This run uses the ASAP7 PDK with modified .lib files. The gates' delay, capacitance and power values were changed, so the results differ from those of the original ASAP7. The other PDK files (.lef, .gds, wire RC) are unchanged.

File: src/rtl/up_fifo_pattern_gen_if.sv
// FIFO-side bundle of the pattern generator: write port toward the FIFO and
// the looped-back read stream that the built-in checker compares.
interface up_fifo_pattern_gen_if;
    logic        fifo_full_i;
    logic        fifo_wr_o;
    logic [31:0] fifo_dat_o;
    logic        rd_valid_i;
    logic [31:0] rd_dat_i;

    modport master (
        input  fifo_full_i,
        input  rd_valid_i,
        input  rd_dat_i,
        output fifo_wr_o,
        output fifo_dat_o
    );

    modport slave (
        output fifo_full_i,
        output rd_valid_i,
        output rd_dat_i,
        input  fifo_wr_o,
        input  fifo_dat_o
    );
endinterface

File: src/rtl/up_fifo_pattern_gen.sv
// Burst pattern generator: writes an incrementing 32-bit sequence into a FIFO
// and checks the read-back stream for dropped, duplicated or corrupted words.
module up_fifo_pattern_gen #(
    parameter int LEN_W = 16,
    parameter int GAP   = 0
) (
    input  logic                   clk_i,
    input  logic                   reset_n_i,
    input  logic                   start_i,
    input  logic                   abort_i,
    input  logic [LEN_W-1:0]       burst_len_i,
    input  logic [31:0]            seed_i,
    up_fifo_pattern_gen_if.master  fifo,
    output logic                   busy_o,
    output logic                   done_o,
    output logic [LEN_W-1:0]       words_sent_o,
    output logic [LEN_W-1:0]       stall_cnt_o,
    output logic                   err_o,
    output logic [LEN_W-1:0]       err_cnt_o,
    output logic [31:0]            first_bad_o
);

    localparam int GAP_CW = (GAP > 1) ? $clog2(GAP) : 1;

    typedef enum logic [1:0] {ST_IDLE, ST_RUN, ST_GAP, ST_DONE} state_t;

    state_t              state_q, state_d;
    logic [GAP_CW-1:0]   gap_cnt_q;
    logic [31:0]         data_q;
    logic [LEN_W-1:0]    len_q;
    logic [LEN_W-1:0]    words_q;
    logic [LEN_W-1:0]    stall_q;
    logic                err_q;
    logic [LEN_W-1:0]    err_cnt_q;
    logic [31:0]         first_bad_q;
    logic [31:0]         exp_q;

    logic                start_ok;
    logic                wr;
    logic                last_word;
    logic                gap_last;
    logic                stalled;

    function automatic logic [LEN_W-1:0] sat_inc(input logic [LEN_W-1:0] v);
        return (&v) ? v : v + LEN_W'(1);
    endfunction

    assign start_ok  = (state_q == ST_IDLE) && start_i && (burst_len_i != '0);
    assign wr        = (state_q == ST_RUN) && !fifo.fifo_full_i && !abort_i;
    assign stalled   = (state_q == ST_RUN) && fifo.fifo_full_i && !abort_i;
    assign last_word = ((words_q + LEN_W'(1)) == len_q);
    assign gap_last  = (gap_cnt_q == GAP_CW'(GAP - 1));

    // Abort has priority over any write or gap progress in RUN and GAP
    always_comb begin
        state_d = state_q;
        case (state_q)
            ST_IDLE: if (start_ok) state_d = ST_RUN;
            ST_RUN: begin
                if (abort_i) begin
                    state_d = ST_IDLE;
                end else if (wr) begin
                    if (last_word)    state_d = ST_DONE;
                    else if (GAP > 0) state_d = ST_GAP;
                end
            end
            ST_GAP: begin
                if (abort_i)       state_d = ST_IDLE;
                else if (gap_last) state_d = ST_RUN;
            end
            ST_DONE: state_d = ST_IDLE;
            default: state_d = ST_IDLE;
        endcase
    end

    always_ff @(posedge clk_i or negedge reset_n_i) begin
        if (!reset_n_i) begin
            state_q   <= ST_IDLE;
            gap_cnt_q <= '0;
        end else begin
            state_q   <= state_d;
            gap_cnt_q <= (state_q == ST_GAP) ? gap_cnt_q + GAP_CW'(1) : '0;
        end
    end

    always_ff @(posedge clk_i or negedge reset_n_i) begin
        if (!reset_n_i) begin
            data_q  <= '0;
            len_q   <= '0;
            words_q <= '0;
            stall_q <= '0;
        end else if (start_ok) begin
            data_q  <= seed_i;
            len_q   <= burst_len_i;
            words_q <= '0;
            stall_q <= '0;
        end else begin
            if (wr) begin
                data_q  <= data_q + 32'd1;
                words_q <= words_q + LEN_W'(1);
            end
            if (stalled) stall_q <= sat_inc(stall_q);
        end
    end

    // Expected word resyncs to every read, so a slip costs exactly one error
    always_ff @(posedge clk_i or negedge reset_n_i) begin
        if (!reset_n_i) begin
            err_q       <= 1'b0;
            err_cnt_q   <= '0;
            first_bad_q <= '0;
            exp_q       <= '0;
        end else if (start_ok) begin
            err_q       <= 1'b0;
            err_cnt_q   <= '0;
            first_bad_q <= '0;
            exp_q       <= seed_i;
        end else if (fifo.rd_valid_i) begin
            if (fifo.rd_dat_i != exp_q) begin
                err_q     <= 1'b1;
                err_cnt_q <= sat_inc(err_cnt_q);
                if (err_cnt_q == '0) first_bad_q <= fifo.rd_dat_i;
            end
            exp_q <= fifo.rd_dat_i + 32'd1;
        end
    end

    assign fifo.fifo_wr_o  = wr;
    assign fifo.fifo_dat_o = data_q;
    assign busy_o          = (state_q != ST_IDLE);
    assign done_o          = (state_q == ST_DONE);
    assign words_sent_o    = words_q;
    assign stall_cnt_o     = stall_q;
    assign err_o           = err_q;
    assign err_cnt_o       = err_cnt_q;
    assign first_bad_o     = first_bad_q;

endmodule

File: src/flat_wrapper.sv
// flat-port wrapper written by rule: the top's interface ports become plain ports
module up_fifo_pattern_gen_flat 
#(
    parameter int LEN_W = 16,
    parameter int GAP   = 0
)
  (clk_i, reset_n_i, start_i, abort_i, burst_len_i, seed_i, busy_o, done_o, words_sent_o, stall_cnt_o, err_o, err_cnt_o, first_bad_o, fifo_fifo_full_i, fifo_rd_valid_i, fifo_rd_dat_i, fifo_fifo_wr_o, fifo_fifo_dat_o);
  up_fifo_pattern_gen_if fifo_i ();
  input  logic clk_i;
  input  logic reset_n_i;
  input  logic start_i;
  input  logic abort_i;
  input  logic [LEN_W-1:0] burst_len_i;
  input  logic [31:0] seed_i;
  output logic busy_o;
  output logic done_o;
  output logic [LEN_W-1:0] words_sent_o;
  output logic [LEN_W-1:0] stall_cnt_o;
  output logic err_o;
  output logic [LEN_W-1:0] err_cnt_o;
  output logic [31:0] first_bad_o;
  input wire logic [$bits(fifo_i.fifo_full_i)-1:0] fifo_fifo_full_i;
  input wire logic [$bits(fifo_i.rd_valid_i)-1:0] fifo_rd_valid_i;
  input wire logic [$bits(fifo_i.rd_dat_i)-1:0] fifo_rd_dat_i;
  output wire logic [$bits(fifo_i.fifo_wr_o)-1:0] fifo_fifo_wr_o;
  output wire logic [$bits(fifo_i.fifo_dat_o)-1:0] fifo_fifo_dat_o;
  assign fifo_i.fifo_full_i = fifo_fifo_full_i;
  assign fifo_i.rd_valid_i = fifo_rd_valid_i;
  assign fifo_i.rd_dat_i = fifo_rd_dat_i;
  assign fifo_fifo_wr_o = fifo_i.fifo_wr_o;
  assign fifo_fifo_dat_o = fifo_i.fifo_dat_o;
  up_fifo_pattern_gen #(.LEN_W(LEN_W), .GAP(GAP)) u_core (.clk_i(clk_i), .reset_n_i(reset_n_i), .start_i(start_i), .abort_i(abort_i), .burst_len_i(burst_len_i), .seed_i(seed_i), .fifo(fifo_i), .busy_o(busy_o), .done_o(done_o), .words_sent_o(words_sent_o), .stall_cnt_o(stall_cnt_o), .err_o(err_o), .err_cnt_o(err_cnt_o), .first_bad_o(first_bad_o));
endmodule
File: config.mk
export PLATFORM = asap7
export DESIGN_NAME = up_fifo_pattern_gen_flat
export DESIGN_NICKNAME = d
export VERILOG_FILES = /design/src/rtl/up_fifo_pattern_gen_if.sv /design/src/rtl/up_fifo_pattern_gen.sv /design/src/flat_wrapper.sv
export SDC_FILE = /design/constraint.sdc
export NUM_CORES = 1
export LEC_CHECK = 0
export ABC_CLOCK_PERIOD_IN_PS = 750
export BUFFER_PORTS_ARGS = -buffer_cell BUFx2_ASAP7_75t_R
export CAP_MARGIN = 10
export CORE_AREA = 1 1 17.3 17.5
export CORNER = WC
export CTS_CLUSTER_DIAMETER = 50
export DETAILED_ROUTE_END_ITERATION = 10
export DIE_AREA = 0 0 18.3 18.5
export PLACE_DENSITY_LB_ADDON = 0.12
export SYNTH_ARGS = -nofsm -noshare
export SYNTH_HDL_FRONTEND = slang
export SYNTH_SLANG_ARGS = --single-unit
export WC_NLDM_LIB_FILES = /design/modified/asap7sc7p5t_AO_RVT_SS_nldm_211120.lib /design/modified/asap7sc7p5t_INVBUF_RVT_SS_nldm_220122.lib /design/modified/asap7sc7p5t_OA_RVT_SS_nldm_211120.lib /design/modified/asap7sc7p5t_SIMPLE_RVT_SS_nldm_211120.lib /design/modified/asap7sc7p5t_SEQ_RVT_SS_nldm_220123.lib
File: constraint.sdc
# times in ps, capacitances in fF
create_clock -name clk_i -period 750 [get_ports clk_i]
set_input_delay 75 -clock clk_i [delete_from_list [all_inputs] [get_ports clk_i]]
set_output_delay 75 -clock clk_i [all_outputs]
set_load 3 [all_outputs]
File: asap7_excerpts/config.mk
# Excerpt of asap7/config.mk
# The design's config.mk overrides what is set with ?=.
export DONT_USE_CELLS          = *x1p*_ASAP7* *xp*_ASAP7*
export DONT_USE_CELLS          += SDF* ICG*
export PLACE_DENSITY ?= 0.60
export MIN_ROUTING_LAYER       ?= M2
export MIN_CLK_ROUTING_LAYER   ?= M4
export MAX_ROUTING_LAYER       ?= M7
File: asap7_excerpts/tech.lef
# Excerpt of asap7/lef/asap7_tech_1x_201209.lef
LAYER M1
  TYPE ROUTING ;
  DIRECTION VERTICAL ;
  PITCH 0.036 ;
  WIDTH 0.018 ;
END M1
LAYER M2
  TYPE ROUTING ;
  DIRECTION HORIZONTAL ;
  WIDTH 0.018 ;
  PITCH 0.045 0.036 ;
END M2
LAYER M3
  TYPE ROUTING ;
  DIRECTION VERTICAL ;
  PITCH 0.036 ;
  WIDTH 0.018 ;
END M3
LAYER M4
  TYPE ROUTING ;
  DIRECTION HORIZONTAL ;
  PITCH 0.048 ;
  WIDTH 0.024 ;
END M4
LAYER M5
  TYPE ROUTING ;
  DIRECTION VERTICAL ;
  PITCH 0.048 ;
  WIDTH 0.024 ;
END M5
LAYER M6
  TYPE ROUTING ;
  DIRECTION HORIZONTAL ;
  PITCH 0.064 ;
  WIDTH 0.032 ;
END M6
LAYER M7
  TYPE ROUTING ;
  DIRECTION VERTICAL ;
  PITCH 0.064 ;
  WIDTH 0.032 ;
  TYPE ROUTING ;
  DIRECTION VERTICAL ;
END M7
# Excerpt of asap7/lef/asap7sc7p5t_28_R_1x_220121a.lef
SITE asap7sc7p5t
  CLASS CORE ;
  SIZE 0.054 BY 0.270 ;
END asap7sc7p5t
File: asap7_excerpts/setRC.tcl
# Excerpt of asap7/setRC.tcl
# kohm/um and fF/um, for estimates until the routed wires are extracted.
set_layer_rc -layer M2 -resistance 4.62311E-02 -capacitance 1.84542E-01
set_layer_rc -layer M3 -resistance 3.63251E-02 -capacitance 1.53955E-01
set_layer_rc -layer M4 -resistance 2.03083E-02 -capacitance 1.89434E-01
set_layer_rc -layer M5 -resistance 1.93005E-02 -capacitance 1.71593E-01
set_layer_rc -layer M6 -resistance 1.18619E-02 -capacitance 1.76146E-01
set_layer_rc -layer M7 -resistance 1.25311E-02 -capacitance 1.47030E-01
set_wire_rc -signal -resistance 3.23151E-02 -capacitance 1.73323E-01
set_wire_rc -clock -resistance 5.13971E-02 -capacitance 1.44549E-01
File: asap7_excerpts/modified/cells.lib
/* Modified .lib (not the original ASAP7 values) */
/* Excerpt of the modified library that the flow read. It holds, for a selection of cell families,
   the type with the most total area after synthesis (run 1). It also covers part of the worst setup
   path after layout (run 1). Delay tables are given for some arcs of that path, cut to the rows and
   columns near its slews and loads. The other tables are samples, cut to their first index points.
   Units and nominal conditions, the same in each file, are given once. Other cells, attributes and
   tables are omitted. */
/* /design/modified/asap7sc7p5t_AO_RVT_SS_nldm_211120.lib (modified) */
library (asap7sc7p5t_AO_RVT_SS_nldm_211120) {
  delay_model : table_lookup;
  capacitive_load_unit (1,ff);
  leakage_power_unit : "1pW";
  time_unit : "1ps";
  voltage_unit : "1V";
  input_threshold_pct_fall : 50;
  input_threshold_pct_rise : 50;
  nom_voltage : 0.63;
  output_threshold_pct_fall : 50;
  output_threshold_pct_rise : 50;
  slew_lower_threshold_pct_fall : 10;
  slew_lower_threshold_pct_rise : 10;
  slew_upper_threshold_pct_fall : 90;
  slew_upper_threshold_pct_rise : 90;
  lu_table_template (delay_template_7x7_x1) {
    variable_1 : input_net_transition;
    variable_2 : total_output_net_capacitance;
  }
  power_lut_template (power_template_7x7_x1) {
    variable_1 : input_transition_time;
    variable_2 : total_output_net_capacitance;
  }
  cell (AO21x1_ASAP7_75t_R) {
    area : 0.08748;
    leakage_power () {
      value : 733.962;
    }
    pin (Y) {
      direction : output;
      function : "(A1 * A2) + (B)";
      timing () {
        related_pin : "A1";
        timing_sense : positive_unate;
        timing_type : combinational;
        cell_rise (delay_template_7x7_x1) {
          index_1 ("5, 10, 20");
          index_2 ("0.72, 1.44, 2.88");
          values ( \
            "19.6243, 23.8002, 31.4939", \
            "20.6286, 24.807, 32.4995", \
            "22.5709, 26.722, 34.4171" \
          );
        }
      }
      internal_power () {
        related_pin : "B";
        when : "(!A1 * !A2)";
        rise_power (power_template_7x7_x1) {
          index_1 ("5, 10");
          index_2 ("0.72, 1.44, 2.88");
          values ( \
            "0.127979, 0.132178, 0.135386", \
            "0.124272, 0.128633, 0.132145" \
          );
        }
      }
    }
    pin (A1) {
      direction : input;
      capacitance : 0.42704;
    }
    pin (A2) {
      direction : input;
      capacitance : 0.438449;
    }
    pin (B) {
      direction : input;
      capacitance : 0.439187;
    }
  }
}
/* /design/modified/asap7sc7p5t_INVBUF_RVT_SS_nldm_220122.lib (modified) */
library (asap7sc7p5t_INVBUF_RVT_SS_nldm_211120) {
  lu_table_template (delay_template_7x7_x1) {
    variable_1 : input_net_transition;
    variable_2 : total_output_net_capacitance;
  }
  cell (BUFx2_ASAP7_75t_R) {
    area : 0.0729;
    leakage_power () {
      value : 697.783;
    }
    pin (Y) {
      direction : output;
      function : "A";
      timing () {
        related_pin : "A";
        timing_sense : positive_unate;
        timing_type : combinational;
        cell_rise (delay_template_7x7_x1) {
          index_1 ("80, 160");
          index_2 ("1.44, 2.88, 5.76, 11.52");
          values ( \
            "59.0858, 65.944, 78.2987, 101.908", \
            "76.7728, 84.0506, 96.4992, 120.251" \
          );
        }
      }
    }
    pin (A) {
      direction : input;
      capacitance : 0.349485;
    }
  }
  cell (INVx1_ASAP7_75t_R) {
    area : 0.04374;
    leakage_power () {
      value : 565.726;
    }
    pin (Y) {
      direction : output;
      function : "!A";
      timing () {
        related_pin : "A";
        timing_sense : negative_unate;
        timing_type : combinational;
        cell_rise (delay_template_7x7_x1) {
          index_1 ("40, 80, 160, 320");
          index_2 ("2.88, 5.76, 11.52");
          values ( \
            "33.9533, 50.9191, 84.6559", \
            "45.9301, 64.8954, 98.7372", \
            "61.9294, 88.5231, 126.817", \
            "82.4383, 119.894, 173.309" \
          );
        }
        cell_fall (delay_template_7x7_x1) {
          index_1 ("40, 80, 160");
          index_2 ("1.44, 2.88");
          values ( \
            "21.6508, 29.3703", \
            "29.6745, 40.5056", \
            "40.3602, 55.285" \
          );
        }
      }
    }
    pin (A) {
      direction : input;
      capacitance : 0.54404;
    }
  }
}
/* /design/modified/asap7sc7p5t_OA_RVT_SS_nldm_211120.lib (modified) */
library (asap7sc7p5t_OA_RVT_SS_nldm_211120) {
  lu_table_template (delay_template_7x7_x1) {
    variable_1 : input_net_transition;
    variable_2 : total_output_net_capacitance;
  }
  cell (OAI21x1_ASAP7_75t_R) {
    area : 0.11664;
    leakage_power () {
      value : 1412.82;
    }
    pin (Y) {
      direction : output;
      function : "(!A1 * !A2) + (!B)";
      timing () {
        related_pin : "A1";
        timing_sense : negative_unate;
        timing_type : combinational;
        cell_rise (delay_template_7x7_x1) {
          index_1 ("5, 10");
          index_2 ("0.72, 1.44");
          values ( \
            "12.9964, 17.0179", \
            "14.2097, 18.2121" \
          );
        }
      }
    }
    pin (A1) {
      direction : input;
      capacitance : 0.863722;
    }
    pin (A2) {
      direction : input;
      capacitance : 0.734468;
    }
    pin (B) {
      direction : input;
      capacitance : 0.98075;
    }
  }
}
/* /design/modified/asap7sc7p5t_SIMPLE_RVT_SS_nldm_211120.lib (modified) */
library (asap7sc7p5t_SIMPLE_RVT_SS_nldm_211120) {
  lu_table_template (delay_template_7x7_x1) {
    variable_1 : input_net_transition;
    variable_2 : total_output_net_capacitance;
  }
  power_lut_template (power_template_7x7_x1) {
    variable_1 : input_transition_time;
    variable_2 : total_output_net_capacitance;
  }
  cell (AND2x2_ASAP7_75t_R) {
    area : 0.08748;
    leakage_power () {
      value : 1016.31;
    }
    pin (Y) {
      direction : output;
      function : "(A * B)";
      timing () {
        related_pin : "A";
        timing_sense : positive_unate;
        timing_type : combinational;
        cell_rise (delay_template_7x7_x1) {
          index_1 ("5, 10, 20");
          index_2 ("1.44, 2.88, 5.76");
          values ( \
            "37.1144, 44.5562, 57.6636", \
            "38.9847, 46.4229, 59.5394", \
            "42.4206, 49.8355, 62.948" \
          );
        }
      }
    }
    pin (A) {
      direction : input;
      capacitance : 0.362472;
    }
    pin (B) {
      direction : input;
      capacitance : 0.397214;
    }
  }
  cell (MAJx2_ASAP7_75t_R) {
    area : 0.13122;
    leakage_power () {
      value : 2071.8;
    }
    pin (Y) {
      direction : output;
      function : "(A * B) + (A * C) + (B * C)";
      timing () {
        related_pin : "A";
        timing_sense : positive_unate;
        timing_type : combinational;
        cell_rise (delay_template_7x7_x1) {
          index_1 ("5, 10, 20");
          index_2 ("1.44, 2.88");
          values ( \
            "23.4654, 27.8236", \
            "24.5942, 28.9403", \
            "26.96, 31.2966" \
          );
        }
      }
    }
    pin (A) {
      direction : input;
      capacitance : 0.389116;
    }
    pin (B) {
      direction : input;
      capacitance : 0.732361;
    }
    pin (C) {
      direction : input;
      capacitance : 0.617835;
    }
  }
  cell (NAND2x1_ASAP7_75t_R) {
    area : 0.08748;
    leakage_power () {
      value : 734.328;
    }
    pin (Y) {
      direction : output;
      function : "(!A) + (!B)";
      timing () {
        related_pin : "A";
        timing_sense : negative_unate;
        timing_type : combinational;
        cell_rise (delay_template_7x7_x1) {
          index_1 ("5, 10");
          index_2 ("0.72, 1.44, 2.88");
          values ( \
            "14.7943, 19.4853, 28.6698", \
            "16.4193, 21.1507, 30.3732" \
          );
        }
      }
    }
    pin (A) {
      direction : input;
      capacitance : 0.647429;
    }
    pin (B) {
      direction : input;
      capacitance : 0.647111;
    }
  }
  cell (NOR2x1_ASAP7_75t_R) {
    area : 0.08748;
    leakage_power () {
      value : 1041.45;
    }
    pin (Y) {
      direction : output;
      function : "(!A * !B)";
      timing () {
        related_pin : "A";
        timing_sense : negative_unate;
        timing_type : combinational;
        cell_rise (delay_template_7x7_x1) {
          index_1 ("5, 10");
          index_2 ("0.72, 1.44");
          values ( \
            "14.363, 19.1526", \
            "16.0441, 20.8692" \
          );
        }
      }
    }
    pin (A) {
      direction : input;
      capacitance : 0.620535;
    }
    pin (B) {
      direction : input;
      capacitance : 0.630732;
    }
  }
  cell (OR3x1_ASAP7_75t_R) {
    area : 0.08748;
    leakage_power () {
      value : 781.131;
    }
    pin (Y) {
      direction : output;
      function : "(A) + (B) + (C)";
    }
    pin (A) {
      direction : input;
      capacitance : 0.384425;
    }
    pin (B) {
      direction : input;
      capacitance : 0.357632;
    }
    pin (C) {
      direction : input;
      capacitance : 0.357997;
    }
  }
  cell (OR4x1_ASAP7_75t_R) {
    area : 0.10206;
    pin (Y) {
      direction : output;
      function : "(A) + (B) + (C) + (D)";
      timing () {
        related_pin : "A";
        timing_sense : positive_unate;
        timing_type : combinational;
        cell_fall (delay_template_7x7_x1) {
          index_1 ("10, 20, 40");
          index_2 ("11.52, 23.04");
          values ( \
            "102.052, 152.711", \
            "103.564, 154.274", \
            "107.927, 158.636" \
          );
        }
      }
    }
    pin (A) {
      direction : input;
      capacitance : 0.387792;
    }
    pin (B) {
      direction : input;
      capacitance : 0.356916;
    }
    pin (C) {
      direction : input;
      capacitance : 0.354097;
    }
    pin (D) {
      direction : input;
      capacitance : 0.367462;
    }
  }
  cell (TIEHIx1_ASAP7_75t_R) {
    area : 0.04374;
    leakage_power () {
      value : 0.84639;
    }
    pin (H) {
      direction : output;
      function : "1";
    }
  }
  cell (XNOR2x2_ASAP7_75t_R) {
    area : 0.16038;
    leakage_power () {
      value : 1738.38;
    }
    pin (Y) {
      direction : output;
      function : "(A * B) + (!A * !B)";
      timing () {
        related_pin : "A";
        timing_sense : positive_unate;
        timing_type : combinational;
        when : "B";
        cell_rise (delay_template_7x7_x1) {
          index_1 ("5, 10");
          index_2 ("1.44, 2.88");
          values ( \
            "45.1163, 53.4425", \
            "46.9886, 55.3178" \
          );
        }
      }
      internal_power () {
        related_pin : "B";
        when : "!A";
        rise_power (power_template_7x7_x1) {
          index_1 ("5, 10, 20");
          index_2 ("1.44, 2.88, 5.76");
          values ( \
            "0.371951, 0.377258, 0.382395", \
            "0.368548, 0.373743, 0.378899", \
            "0.36519, 0.370416, 0.375598" \
          );
        }
      }
    }
    pin (A) {
      direction : input;
      capacitance : 0.685665;
    }
    pin (B) {
      direction : input;
      capacitance : 0.652681;
    }
  }
}
/* /design/modified/asap7sc7p5t_SEQ_RVT_SS_nldm_220123.lib (modified) */
library (asap7sc7p5t_SEQ_RVT_SS_nldm_220123) {
  lu_table_template (delay_template_7x7) {
    variable_1 : input_net_transition;
    variable_2 : total_output_net_capacitance;
  }
  power_lut_template (passive_power_template_7x1) {
    variable_1 : input_transition_time;
  }
  cell (DFFASRHQNx1_ASAP7_75t_R) {
    area : 0.37908;
    leakage_power () {
      value : 1481.62;
    }
    pin (QN) {
      direction : output;
      function : "IQN";
      timing () {
        related_pin : "CLK";
        timing_sense : non_unate;
        timing_type : rising_edge;
        cell_rise (delay_template_7x7) {
          index_1 ("20, 40, 80");
          index_2 ("1.44, 2.88, 5.76");
          values ( \
            "81.1035, 93.3706, 113.676", \
            "87.4024, 99.6668, 119.98", \
            "97.3209, 109.588, 129.901" \
          );
        }
      }
    }
    pin (CLK) {
      direction : input;
      capacitance : 0.321147;
      internal_power () {
        when : "(!D * !RESETN * !SETN * !QN)";
        rise_power (passive_power_template_7x1) {
          index_1 ("5, 10");
          values ( \
            "0.358733, 0.356076" \
          );
        }
      }
    }
    pin (D) {
      direction : input;
      capacitance : 0.39058;
    }
    pin (RESETN) {
      direction : input;
      capacitance : 0.520979;
    }
    pin (SETN) {
      direction : input;
      capacitance : 0.759543;
    }
    ff (IQN,IQNN) {
      clear : "!SETN";
      clocked_on : "CLK";
      next_state : "!D";
      preset : "!RESETN";
    }
  }
}
The following results are with the modified .lib, not the original.
# == Use of the excerpt's cells after synthesis (run 1) ==
# synth_cell_usage
cell,count,area_um2
DFFASRHQNx1,164,62.169
XNOR2x2,81,12.991
AO21x1,100,8.748
INVx1,152,6.648
BUFx2,81,5.905
AND2x2,52,4.549
OR3x1,49,4.287
NAND2x1,44,3.849
OR4x1,37,3.776
OAI21x1,31,3.616
NOR2x1,34,2.974
MAJx2,1,0.131
TIEHIx1,1,0.044
other types (23),273,31.128
all cells,1100,150.816

# == Worst setup path after layout (run 1), arc by arc ==
# With extracted wires. A load is pins plus wire; the timer also models wire resistance, so a delay can differ from the table's value at that load.
# layout_launch
kind,reg-to-output
launch_clk_at_ps,145.2
# layout_path_arcs
cell,pins,edge_in_out,input_wire_delay_ps,input_transition_ps,fanout,output_load_fF,arc_delay_ps,out_arrival_ps
DFFASRHQNx1,CLK->QN,rise->rise,0.0,29.7,7,4.43,107.1,252.3
INVx1,A->Y,rise->fall,0.3,78.5,3,1.55,30.2,282.8
OR4x1,A->Y,fall->fall,0.1,32.1,21,14.60,118.0,400.9
INVx1,A->Y,fall->rise,3.5,151.0,5,5.18,79.7,484.0
BUFx2,A->Y,rise->rise,2.4,104.8,1,3.14,72.6,559.0
# layout_capture
t_arrival_ps,559.3
required_time_ps,675.0
path_slack_ps,115.7

The following results are with the modified .lib, not the original.
==> results of run 1 <==
## logic make-up (layout without fill, tap and decap cells)
| group | Yosys count | in the layout | synth area share (%) |
|---|---|---|---|
| adder cells (fa/ha/maj) | 1 | 1 | 0.0870 |
| XOR/XNOR | 106 | 106 | 11.3 |
| AND/OR/NAND/NOR | 326 | 326 | 20.1 |
| AO/OA/AOI/OAI | 233 | 233 | 16.5 |
| buffers and inverters | 269 | 523 | 10.7 |
| other | 1 | 164 | 0.0290 |
| flip-flops | 164 | 164 | 41.2 |
## worst min path at each step
| stage | slack [ps] | end | cells past startpoint |
|---|---|---|---|
| after floorplan | 49 | u_core.err_cnt_o[0] | 0 |
| after global routing | 0.3 | u_core.first_bad_o[15] | 3 |
| final | 7 | u_core.first_bad_o[28] | 3 |
| after global placement | 79 | u_core.err_cnt_o[8] | 1 |
| after CTS | 0.3 | u_core.exp_q[14] | 4 |
| after detailed placement | 80 | u_core.err_cnt_o[8] | 1 |
## stage by stage
stage,setup WS (ps),util [%],total power (µW),instance area [µm²]
3_5_place_dp,123,63.7,671,168
2_1_floorplan,200,-,627,158
6_report,116,69.3,853,183
4_1_cts,109,68.6,851,181
3_3_place_gp,124,63.7,668,168
5_1_grt,86.7,69.3,876,183
## sequential cells by signal (all words and copies together) (netlist names)
register,count
u_core.first_bad_o,32
u_core.state_q,2
u_core.err_cnt_o,16
u_core.len_q,16
u_core.err_o,1
u_core.fifo.fifo_dat_o,32
u_core.stall_cnt_o,16
u_core.exp_q,32
u_core.words_sent_o,16
u_core.gap_cnt_q,1
## report_power, final
part / switching, µW / total [µW] / internal, µW / leakage, µW
combinational: 117 / 277 / 160 / 0.738
clock: 67.1 / 178 / 110 / 0.0446
sequential: 31.3 / 398 / 367 / 0.130
total: 215 / 853 / 637 / 0.912
## cell type report
class,instances,area (µm²)
clock inverter,9,0.802
sequential,164,62.2
clock buffer,23,4.51
fill,1416,80.7
multi-input combinational,666,72.4
inverter,152,6.65
tie,164,7.17
tap,120,3.50
timing repair buffer,339,25.3
## layer usage
layer / part of all wire [%] / vias to the layer above / global-route usage, % / wire, µm
M1: - / 4256 / - / -
M2: 35 / 6206 / 28.1 / 1190
M3: 49 / 848 / 23.9 / 1670
M4: 12 / 135 / 3.00 / 401
M5: 3.9 / 0 / 3.50 / 131
M6: 0 / 0 / 0 / 0
M7: 0 / - / 0 / 0
## worst max-delay path, cell delays in order, from the launching register on
cell	delay [ps]
DFFASRHQNx1	107
INVx1	30
OR4x1	118
INVx1	80
BUFx2	73
## cells in the final DEF (no fill, tap or decap), drive strengths merged, types with 4 or more instances in the layout
master,synthesis,final
AND2,52,52
AND3,49,49
AND4,13,13
AND5,4,4
AO21,100,100
AO22,34,34
AO221,7,7
AO32,5,5
AOI21,9,9
BUF,117,362
DFFASRHQN,164,164
INV,152,161
NAND2,45,45
NOR2,34,34
OA21,23,23
OA211,17,17
OAI21,31,31
OAI22,5,5
OR2,25,25
OR3,49,49
OR4,37,37
OR5,17,17
TIEHI,1,164
XNOR2,83,83
XOR2,23,23
==> metrics.md, run 1 <==
| Metric | Value |
|---|---|
| Setup crit end | fifo_fifo_wr_o |
| Crit Path Category | reg -> out |
| CTS tree | built |
| Die ar. | 339 µm² |
| Post-DP HPWL | 2.45 mm |
| Least-Margin Pin Slew | 203 ps |
| Hold Violations, Final | 0 |
| Post-synth ARST share | between 90% and 100% |
| Synth Instances | 1100 |
| Setup_tns | 0 ps |
| Hold_buf cts | 106 |
| Antenna viol nets, final | 0 |
| Initial DRC count | 244 |
| Status | completed |
| RSZ-0062 raised after global routing | no |
| CP Data Arrival Time | ~560 ps |
| Total GRT Usage | 11.9% |
| Final Max Slew Viols | 0 |
| Overflow after GRT | 0 |
| Area delta synth->final | 21.1% |
| Io pins | 202 |
| PD cells | 4670 nW/µm² |
| Commonest cells in the netlist | DFFASRHQNx1, INVx1, AO21x1, BUFx2, XNOR2x2 |
| Launching point of the worst reg2reg path | u_core.state_q[0] |
| Average size of a mapped cell | ~0.14 µm² |
| Max clock buf depth | 2 |
| H-Tree Depth | 4 |
| Post-synth cell types | 36 |
| Core ar. | roughly 260 µm² |
| Peak VDD IR | 2.67 mV |
| Setup violators final | 0 |
| Reg2Reg Setup Slack | ~180 ps |
| DR DRC count | 0 |
| Wire per inst | between 2 and 2.5 µm |
| Crit-path max FO | 21 |
| Worst min-delay path category | in -> reg |
| CTS Root Cell | BUFx4 |
| Syn Std Cell Area | 151 µm² |
| Primary FF master, synth | DFFASRHQNx1 |
| Crit path launch | u_core.state_q[1] |
| Initial Util | between 50% and 60% |
| Vias per cell | 6.99 |
| WHS | 6.92 ps |
| Req. time, crit path | between 600 and 700 ps |
| Startpoint class of the critical path | register |
| Post-CTS Setup Inserts | 0 |
| Final non-filler cell total | 1637 |
| Most common cell in the netlist | DFFASRHQNx1 |
| Placer Congestion | 0.563 |
| Clock-pin slew on the worst setup and hold paths | 30 ps |
| Inst Count DP | 1474 |
| Site Rows | 60 |
| First-pass GRT wire length | 5.21 mm |
| Leak | 0.912 µW |
| Fin crit period | 634 ps |
| Post-synthesis sequential area ratio | 41.2% |
| Share of post-route cells with drive strength above 1 | 39.1% |
| CTS sink count | between 150 and 200 |
| Yosys warns | 1 |
| Fin nets | around 1600 |
| Critical Path End Type | output port |
| Port bufs | 201 |
| Largest net degree at the start of global routing | 92 |
| Leading area contributor after synthesis | DFFASRHQNx1 |
| Die W | between 15 and 20 µm |
| Yosys top cell area share | 41.2% |
| Routed vias | 11445 |
| Fin crit share | between 80 and 90% |
| HP Start | fifo_rd_dat_i[28] |
| FMAX | 1580 MHz |
| Number of diodes | 0 |
| CTS Buf Count | 17 |
| FF-to-FF End | u_core.fifo.fifo_dat_o[12] |
| Drt pass-1 iters | 4 |
| Slew HR | 36.7% |
| Clock latency on the worst-skew pair | 145 ps |
| R2r worst-path depth | 6 |
| MaxCap Viol Count | 0 |
| Seq cells post-synth | around 160 |
| Routed wire length | 3.39 mm |
| Resized Gates After CTS | 0 |
| Skew final | 9.71 ps |
| Die Ht | between 15 and 20 µm |
| Vias in the first global route | 10217 |
| Top cells by area, synth | DFFASRHQNx1, XNOR2x2, AO21x1 |
No activity file was read; power rests on OpenSTA's default activity.
==> run 2, diff against run 1 <==
Settings changed: ABC_CLOCK_PERIOD_IN_PS 750 to 651.
Clock period 750 ps to 651 ps, I/O delays scaled along.
The following results are with the modified .lib, not the original.
==> run 2 against run 1 <==
Sequential power up 15%; critical path type unchanged; largest power group unchanged; die area unchanged; via count up 2.7%; clock skew up 0.50 ps; combinational power up 16%; global-route usage up 0.23 points.
==> metrics.md, run 2 (same netlist as run 1, synthesis figures left out) <==
| Metric | Value |
|---|---|
| Placer Congestion | 0.574 |
| Clock-pin slew on the worst setup and hold paths | 31 ps |
| Least-Margin Pin Slew | 225 ps |
| Fillers | 1423 |
| Initial DRC count | 236 |
| Crit-path max FO | 21 |
| CTS tree | built |
| Antenna viol nets, final | 0 |
| Fin nets | 1606 |
| Net Sw Power | about 250 µW |
| Die ar. | 339 µm² |
| Crit Path Category | reg -> out |
| Worst min-delay path category | in -> async |
| Die Ht | 18.5 µm |
| Launching point of the worst reg2reg path | u_core.words_sent_o[3] |
| R2r worst-path depth | 8 |
| Fin crit share | between 90% and 100% |
| M2 wire length | 1.21 mm |
| Io pins | 202 |
| Skew final | 10.2 ps |
| Leak | 0.922 µW |
| CP Data Arrival Time | 552 ps |
| Most frequent cells in the layout | BUFx2, DFFASRHQNx1, TIEHIx1 |
| Clock latency on the worst-skew pair | ~150 ps |
| Vias per cell | between 7 and 8 |
| MaxCap Viol Count | 0 |
| Hold Violations, Final | 0 |
| M3 routed WL | roughly 1.7 mm |
| Wire per inst | 2.06 µm |
| Status | completed |
| FMAX | 1620 MHz |
| Post-CTS Setup Inserts | 0 |
| Req. time, crit path | 586 ps |
| Critical Path End Type | output port |
| Initial Util | 57.3% |
| Total GRT Usage | 12.1% |
| Final Max Slew Viols | 0 |
| WHS | ~5.5 ps |
| PD cells | 5280 nW/µm² |
| Routed vias | around 12000 |
| Comb pwr share | 33.1% |
| Routed wire length | 3.41 mm |
| Number of diodes | 0 |
| Overflow after GRT | 0 |
| Clk pwr share | 19.7% |
| First-pass GRT wire length | roughly 5.4 mm |
| Area of the multi-input gates | 72.4 µm² |
| CTS sink count | between 150 and 200 |
| Int Power | 719 µW |
| Max Used Layer | M5 |
| Inst Count DP | 1478 |
| Area delta synth->final | 21.9% |
| FF-to-FF End | u_core.state_q[1] |
| Peak VDD IR | 2.45 mV |
| CTS Root Cell | BUFx4 |
| Slew HR | 29.7% |
| DR DRC count | 0 |
| Setup_tns | 0 ps |
| Commonest non-fill, non-tap cell in the layout | BUFx2 |
| Final non-filler cell total | 1653 |
| Max clock buf depth | 2 |
| Startpoint class of the critical path | register |
| H-Tree Depth | 4 |
| Largest net degree at the start of global routing | 86 |
| Fin crit period | 617 ps |
| Port bufs | 201 |
| Core ar. | 263 µm² |
| Drt pass-1 iters | 4 |
| RSZ-0062 raised after global routing | no |
| Site Rows | 60 |
| Post-DP HPWL | 2.47 mm |
| Sequential Power Share | a little under half |
| Place WS | 35.8 ps |
| Die W | 18.3 µm |
| Setup ws final | roughly 34 ps |
| Vias in the first global route | 10653 |
| Routed wl M4 | 379 µm |
| Switching Fraction | roughly 26% |
| CTS Buf Count | 17 |
| Storage cell area | about 62 µm² |
| Setup violators final | 0 |
| Reg2Reg Setup Slack | 54 ps |
| Share of post-route cells with drive strength above 1 | 39.7% |
run 2: area by class of cell:
type	count	share of cell area (%)
repair buffers	355	14.6
clock buffers	19	2.01
tie cells	164	3.90
well taps	120	1.90
inverters	152	3.62
multi-input cells	666	39.4
flip-flops and latches	164	33.8
clock inverters	13	0.737
run 2: what timing repair did:
| action | in CTS | in global routing |
|---|---|---|
| endpoints found under the hold margin | 189 | 1 |
| hold buffers | 142 | 1 |
| endpoints found under the setup margin | 0 | 0 |
run 2: metal layers:
layer  global-route usage [%]  vias up
M7                          0        -
M5                       3.51        0
M2                       28.6     6452
M4                       3.11      151
M6                          0        0
M3                       24.3      869
M1                          -     4286
run 2: worst max-delay path by stage:
stage                                start           endpoint  slack (ps)  cells past startpoint
finish                   u_core.state_q[1]     fifo_fifo_wr_o          34                      4
CTS                      u_core.state_q[1]     fifo_fifo_wr_o          25                      4
floorplan           u_core.words_sent_o[3]  u_core.state_q[1]         102                      9
global placement          fifo_rd_dat_i[0]   u_core.exp_q[31]          38                      8
global route             u_core.state_q[1]     fifo_fifo_wr_o           2                      4
detailed placement        fifo_rd_dat_i[0]   u_core.exp_q[31]          36                      8
run 2: power groups by stage:
stage	Combinational [µW]	Clock, µW	Sequential [µW]
global placement	306	0	464
CTS	321	192	457
global route	336	200	461
floorplan	266	0	456
finish	321	191	458
detailed placement	309	0	465
run 2: per-stage QoR:
| stage | power (µW) | area, µm² | util [%] |
|---|---|---|---|
| floorplan | 722 | 158 | - |
| detailed placement | 773 | 168 | 63.9 |
| CTS | 971 | 184 | 69.8 |
| global placement | 771 | 168 | 63.9 |
| global route | 997 | 184 | 69.8 |
| finish | 970 | 184 | 69.8 |
run 2: worst max-delay path, stage by stage, from the launching register on:
cell         delay, ps
DFFASRHQNx1        106
INVx1               29
OR4x1              114
INVx1               76
BUFx2               72
==> run 3, diff against run 2 <==
Settings changed: ABC_AREA set to 1, CORE_AREA 1 1 17.3 17.5 to 1 1 18.7 18.9, DIE_AREA 0 0 18.3 18.5 to 0 0 19.7 19.9.
The following results are with the modified .lib, not the original.
==> run 3 against run 2 <==
Total power is 58% higher; largest power group is now combinational logic; sequential power is 31% higher; flip-flop and latch count stayed put; cell count is 25% higher; via count is 23% higher; global-route usage is 1.2 points higher; core utilization is 0.55 points lower; die area is 16% higher; first-iteration DRC count is 1.3% lower.
==> metrics.md, run 3 <==
| Metric | Value |
|---|---|
| Startpoint class of the critical path | register |
| Fillers | 1734 |
| Vias in the first global route | 13295 |
| Io pins | 202 |
| Skew final | 9.01 ps |
| Top cells by area, synth | DFFASRHQNx1, OAI21x1, NOR2x1 |
| Seq cells post-synth | 164 |
| M2 wire length | 1.46 mm |
| Leading area contributor after synthesis | DFFASRHQNx1 |
| Final core occ | 69.3% |
| First-pass GRT wire length | around 6.7 mm |
| CTS sink count | 164 |
| Crit-path max FO | 17 |
| Worst min-delay path category | in -> reg |
| Final Max Slew Viols | 0 |
| Most frequent cells in the layout | BUFx2, INVx1, NOR2x1 |
| Yosys top cell area share | 34.2% |
| CTS tree | built |
| Req. time, crit path | approximately 600 ps |
| Area of the multi-input gates | 98.8 µm² |
| M3 routed WL | ~2.1 mm |
| Vias per cell | 7.04 |
| PD cells | around 7000 nW/µm² |
| Least-Margin Pin Slew | 201 ps |
| CP Data Arrival Time | 476 ps |
| Post-synthesis sequential area ratio | roughly a third |
| Routed wl M4 | 497 µm |
| Post-DP HPWL | 3.20 mm |
| Average size of a mapped cell | roughly 0.12 µm² |
| Initial DRC count | 233 |
| Post-synth cell types | 43 |
| Status | completed |
| Yosys warns | 1 |
| Routed vias | about 14000 |
| Hold Violations, Final | 0 |
| Fin crit share | 83.2% |
| Synth Instances | 1460 |
| Antenna viol nets, final | 0 |
| CP max-delay cell | DFFASRHQNx1 |
| Max clock buf depth | 2 |
| Post-synth ARST share | 100% |
| WHS | roughly 6.7 ps |
| Max stage delay on crit path | 101 ps |
| Wire per inst | 2.06 µm |
| XOR/XNOR Fraction of Synth Area | 3.13% |
| DR DRC count | 0 |
| H-Tree Depth | 4 |
| CTS Buf Count | 17 |
| Area delta synth->final | 19.9% |
| Routed wire length | 4.24 mm |
| Die ar. | 392 µm² |
| Initial Util | 57.8% |
| Critical path cell sequence | INVx1, OR3x1, NOR2x2, BUFx6f, BUFx2 |
| Setup_tns | 0 ps |
| Peak VDD IR | ~2.9 mV |
| RSZ-0062 raised after global routing | no |
| Number of diodes | 0 |
| Leak | ~1.2 µW |
| Commonest cells in the netlist | INVx1, NOR2x1, DFFASRHQNx1, OAI21x1, NAND2x1 |
| Crit Path Category | reg -> out |
| Total GRT Usage | a little over an eighth |
| Clock latency on the worst-skew pair | 147 ps |
| Port bufs | 201 |
| FMAX | 1850 MHz |
| Slew HR | 37.2% |
| Largest net degree at the start of global routing | 66 |
| Clock-pin slew on the worst setup and hold paths | roughly 28 ps |
| Die Ht | 19.9 µm |
| Share of post-route cells with drive strength above 1 | roughly 27% |
| Placer Congestion | 0.595 |
| Site Rows | 66 |
| Critical Path End Type | output port |
| Drt pass-1 iters | 4 |
| Setup violators final | 0 |
| Post-CTS Setup Inserts | 0 |
| Core ar. | 315 µm² |
| Syn Std Cell Area | 182 µm² |
| Post-synthesis compound-gate area fraction | 26.4% |
| Fin crit period | between 500 and 600 ps |
| Fin nets | 1999 |
| Primary FF master, synth | DFFASRHQNx1 |
| MaxCap Viol Count | 0 |
| Simple-Gate Fraction of Synth Area | 24.8% |
| Most common cell in the netlist | INVx1 |
| CTS Root Cell | BUFx4 |
| Adder-Cell Fraction of Synth Area | 0% |
| Commonest non-fill, non-tap cell in the layout | BUFx2 |
| Hold_buf cts | about 130 |
| Storage cell area | 62.2 µm² |
| Main combinational cell family by area after synthesis | compound AO/OA/AOI/OAI gates |
| Overflow after GRT | 0 |
| Die W | 19.7 µm |
==> run 3: cell count changes after synthesis, moves of 27 or more <==
| cell | previous run | this run |
|---|---|---|
| AOI21x1 | 9 | 62 |
| NOR2x1 | 34 | 186 |
| AOI22x1 | 1 | 32 |
| AO22x1 | 34 | 7 |
| OAI21x1 | 31 | 151 |
| INVx1 | 152 | 282 |
| XNOR2x2 | 81 | 10 |
| BUFx2 | 81 | 45 |
| AND2x2 | 52 | 22 |
| NAND2x1 | 44 | 112 |
| OR4x1 | 37 | 6 |
==> run 3: metal layers <==
layer  track usage, %  vias up  part of all wire [%]
M4               3.37      146                    12
M7                  0        -                     0
M5               3.24        0                   3.5
M6                  0        0                     0
M3               28.1      976                    50
M1                  -     5413                     -
M2               30.1     7948                    34
==> run 3: final cells by class <==
| type | count | area share [%] |
|---|---|---|
| Clock inverter | 8 | 0.301 |
| Sequential cell | 164 | 28.5 |
| Tie cell | 164 | 3.29 |
| Tap cell | 132 | 1.77 |
| Inverter | 289 | 5.85 |
| Multi-Input combinational cell | 922 | 45.3 |
| Clock buffer | 24 | 2.39 |
| Timing Repair Buffer | 355 | 12.6 |
==> run 3: cell families after synthesis <==
group	count (synthesis)
xor gates and xnor gates	35
and+or+nand+nor	465
AOI/OAI and AO/OA	422
DFF	164
other	1
buffers and inverters	373
==> run 3: worst max-delay path: cells and delay by family (launching register included) <==
family        cells  cell delay, ps
buf+inv           3             137
flops             1             101
simple gates      2              90
==> run 3: path summary, 6_finish.rpt <==
check | startpoint | endpoint | slack, ps | cells past startpoint
setup / recovery | u_core.state_q[1] | fifo_fifo_wr_o | 109 | 5
hold / removal | fifo_rd_dat_i[23] | u_core.first_bad_o[23] | 7 | 5
setup reg to reg | u_core.words_sent_o[1] | u_core.state_q[0] | 132 | 12
hold reg to reg | u_core.stall_cnt_o[7] | u_core.stall_cnt_o[7] | 71 | 1
max in group asynchronous | reset_n_i | u_core.words_sent_o[3] | 477 | 5
min in group asynchronous | reset_n_i | u_core.len_q[14] | 22 | 4
==> run 3: power by group <==
group	switching [µW]	internal, µW	leakage, µW
logic	352	358	0.967
clock network	77.4	145	0.0486
registers	58.1	541	0.136
==> run 3: metrics by stage <==
step                      cells  setup WS (ps)  total power (µW)  instance area, µm²
after floorplan            1623            208              1190                 189
after global placement     1890           97.1              1290                 202
after detailed placement   1890           84.6              1300                 202
after CTS                  2055            103              1530                 218
after global routing       2058           83.9              1580                 218
final                      2058            109              1530                 218
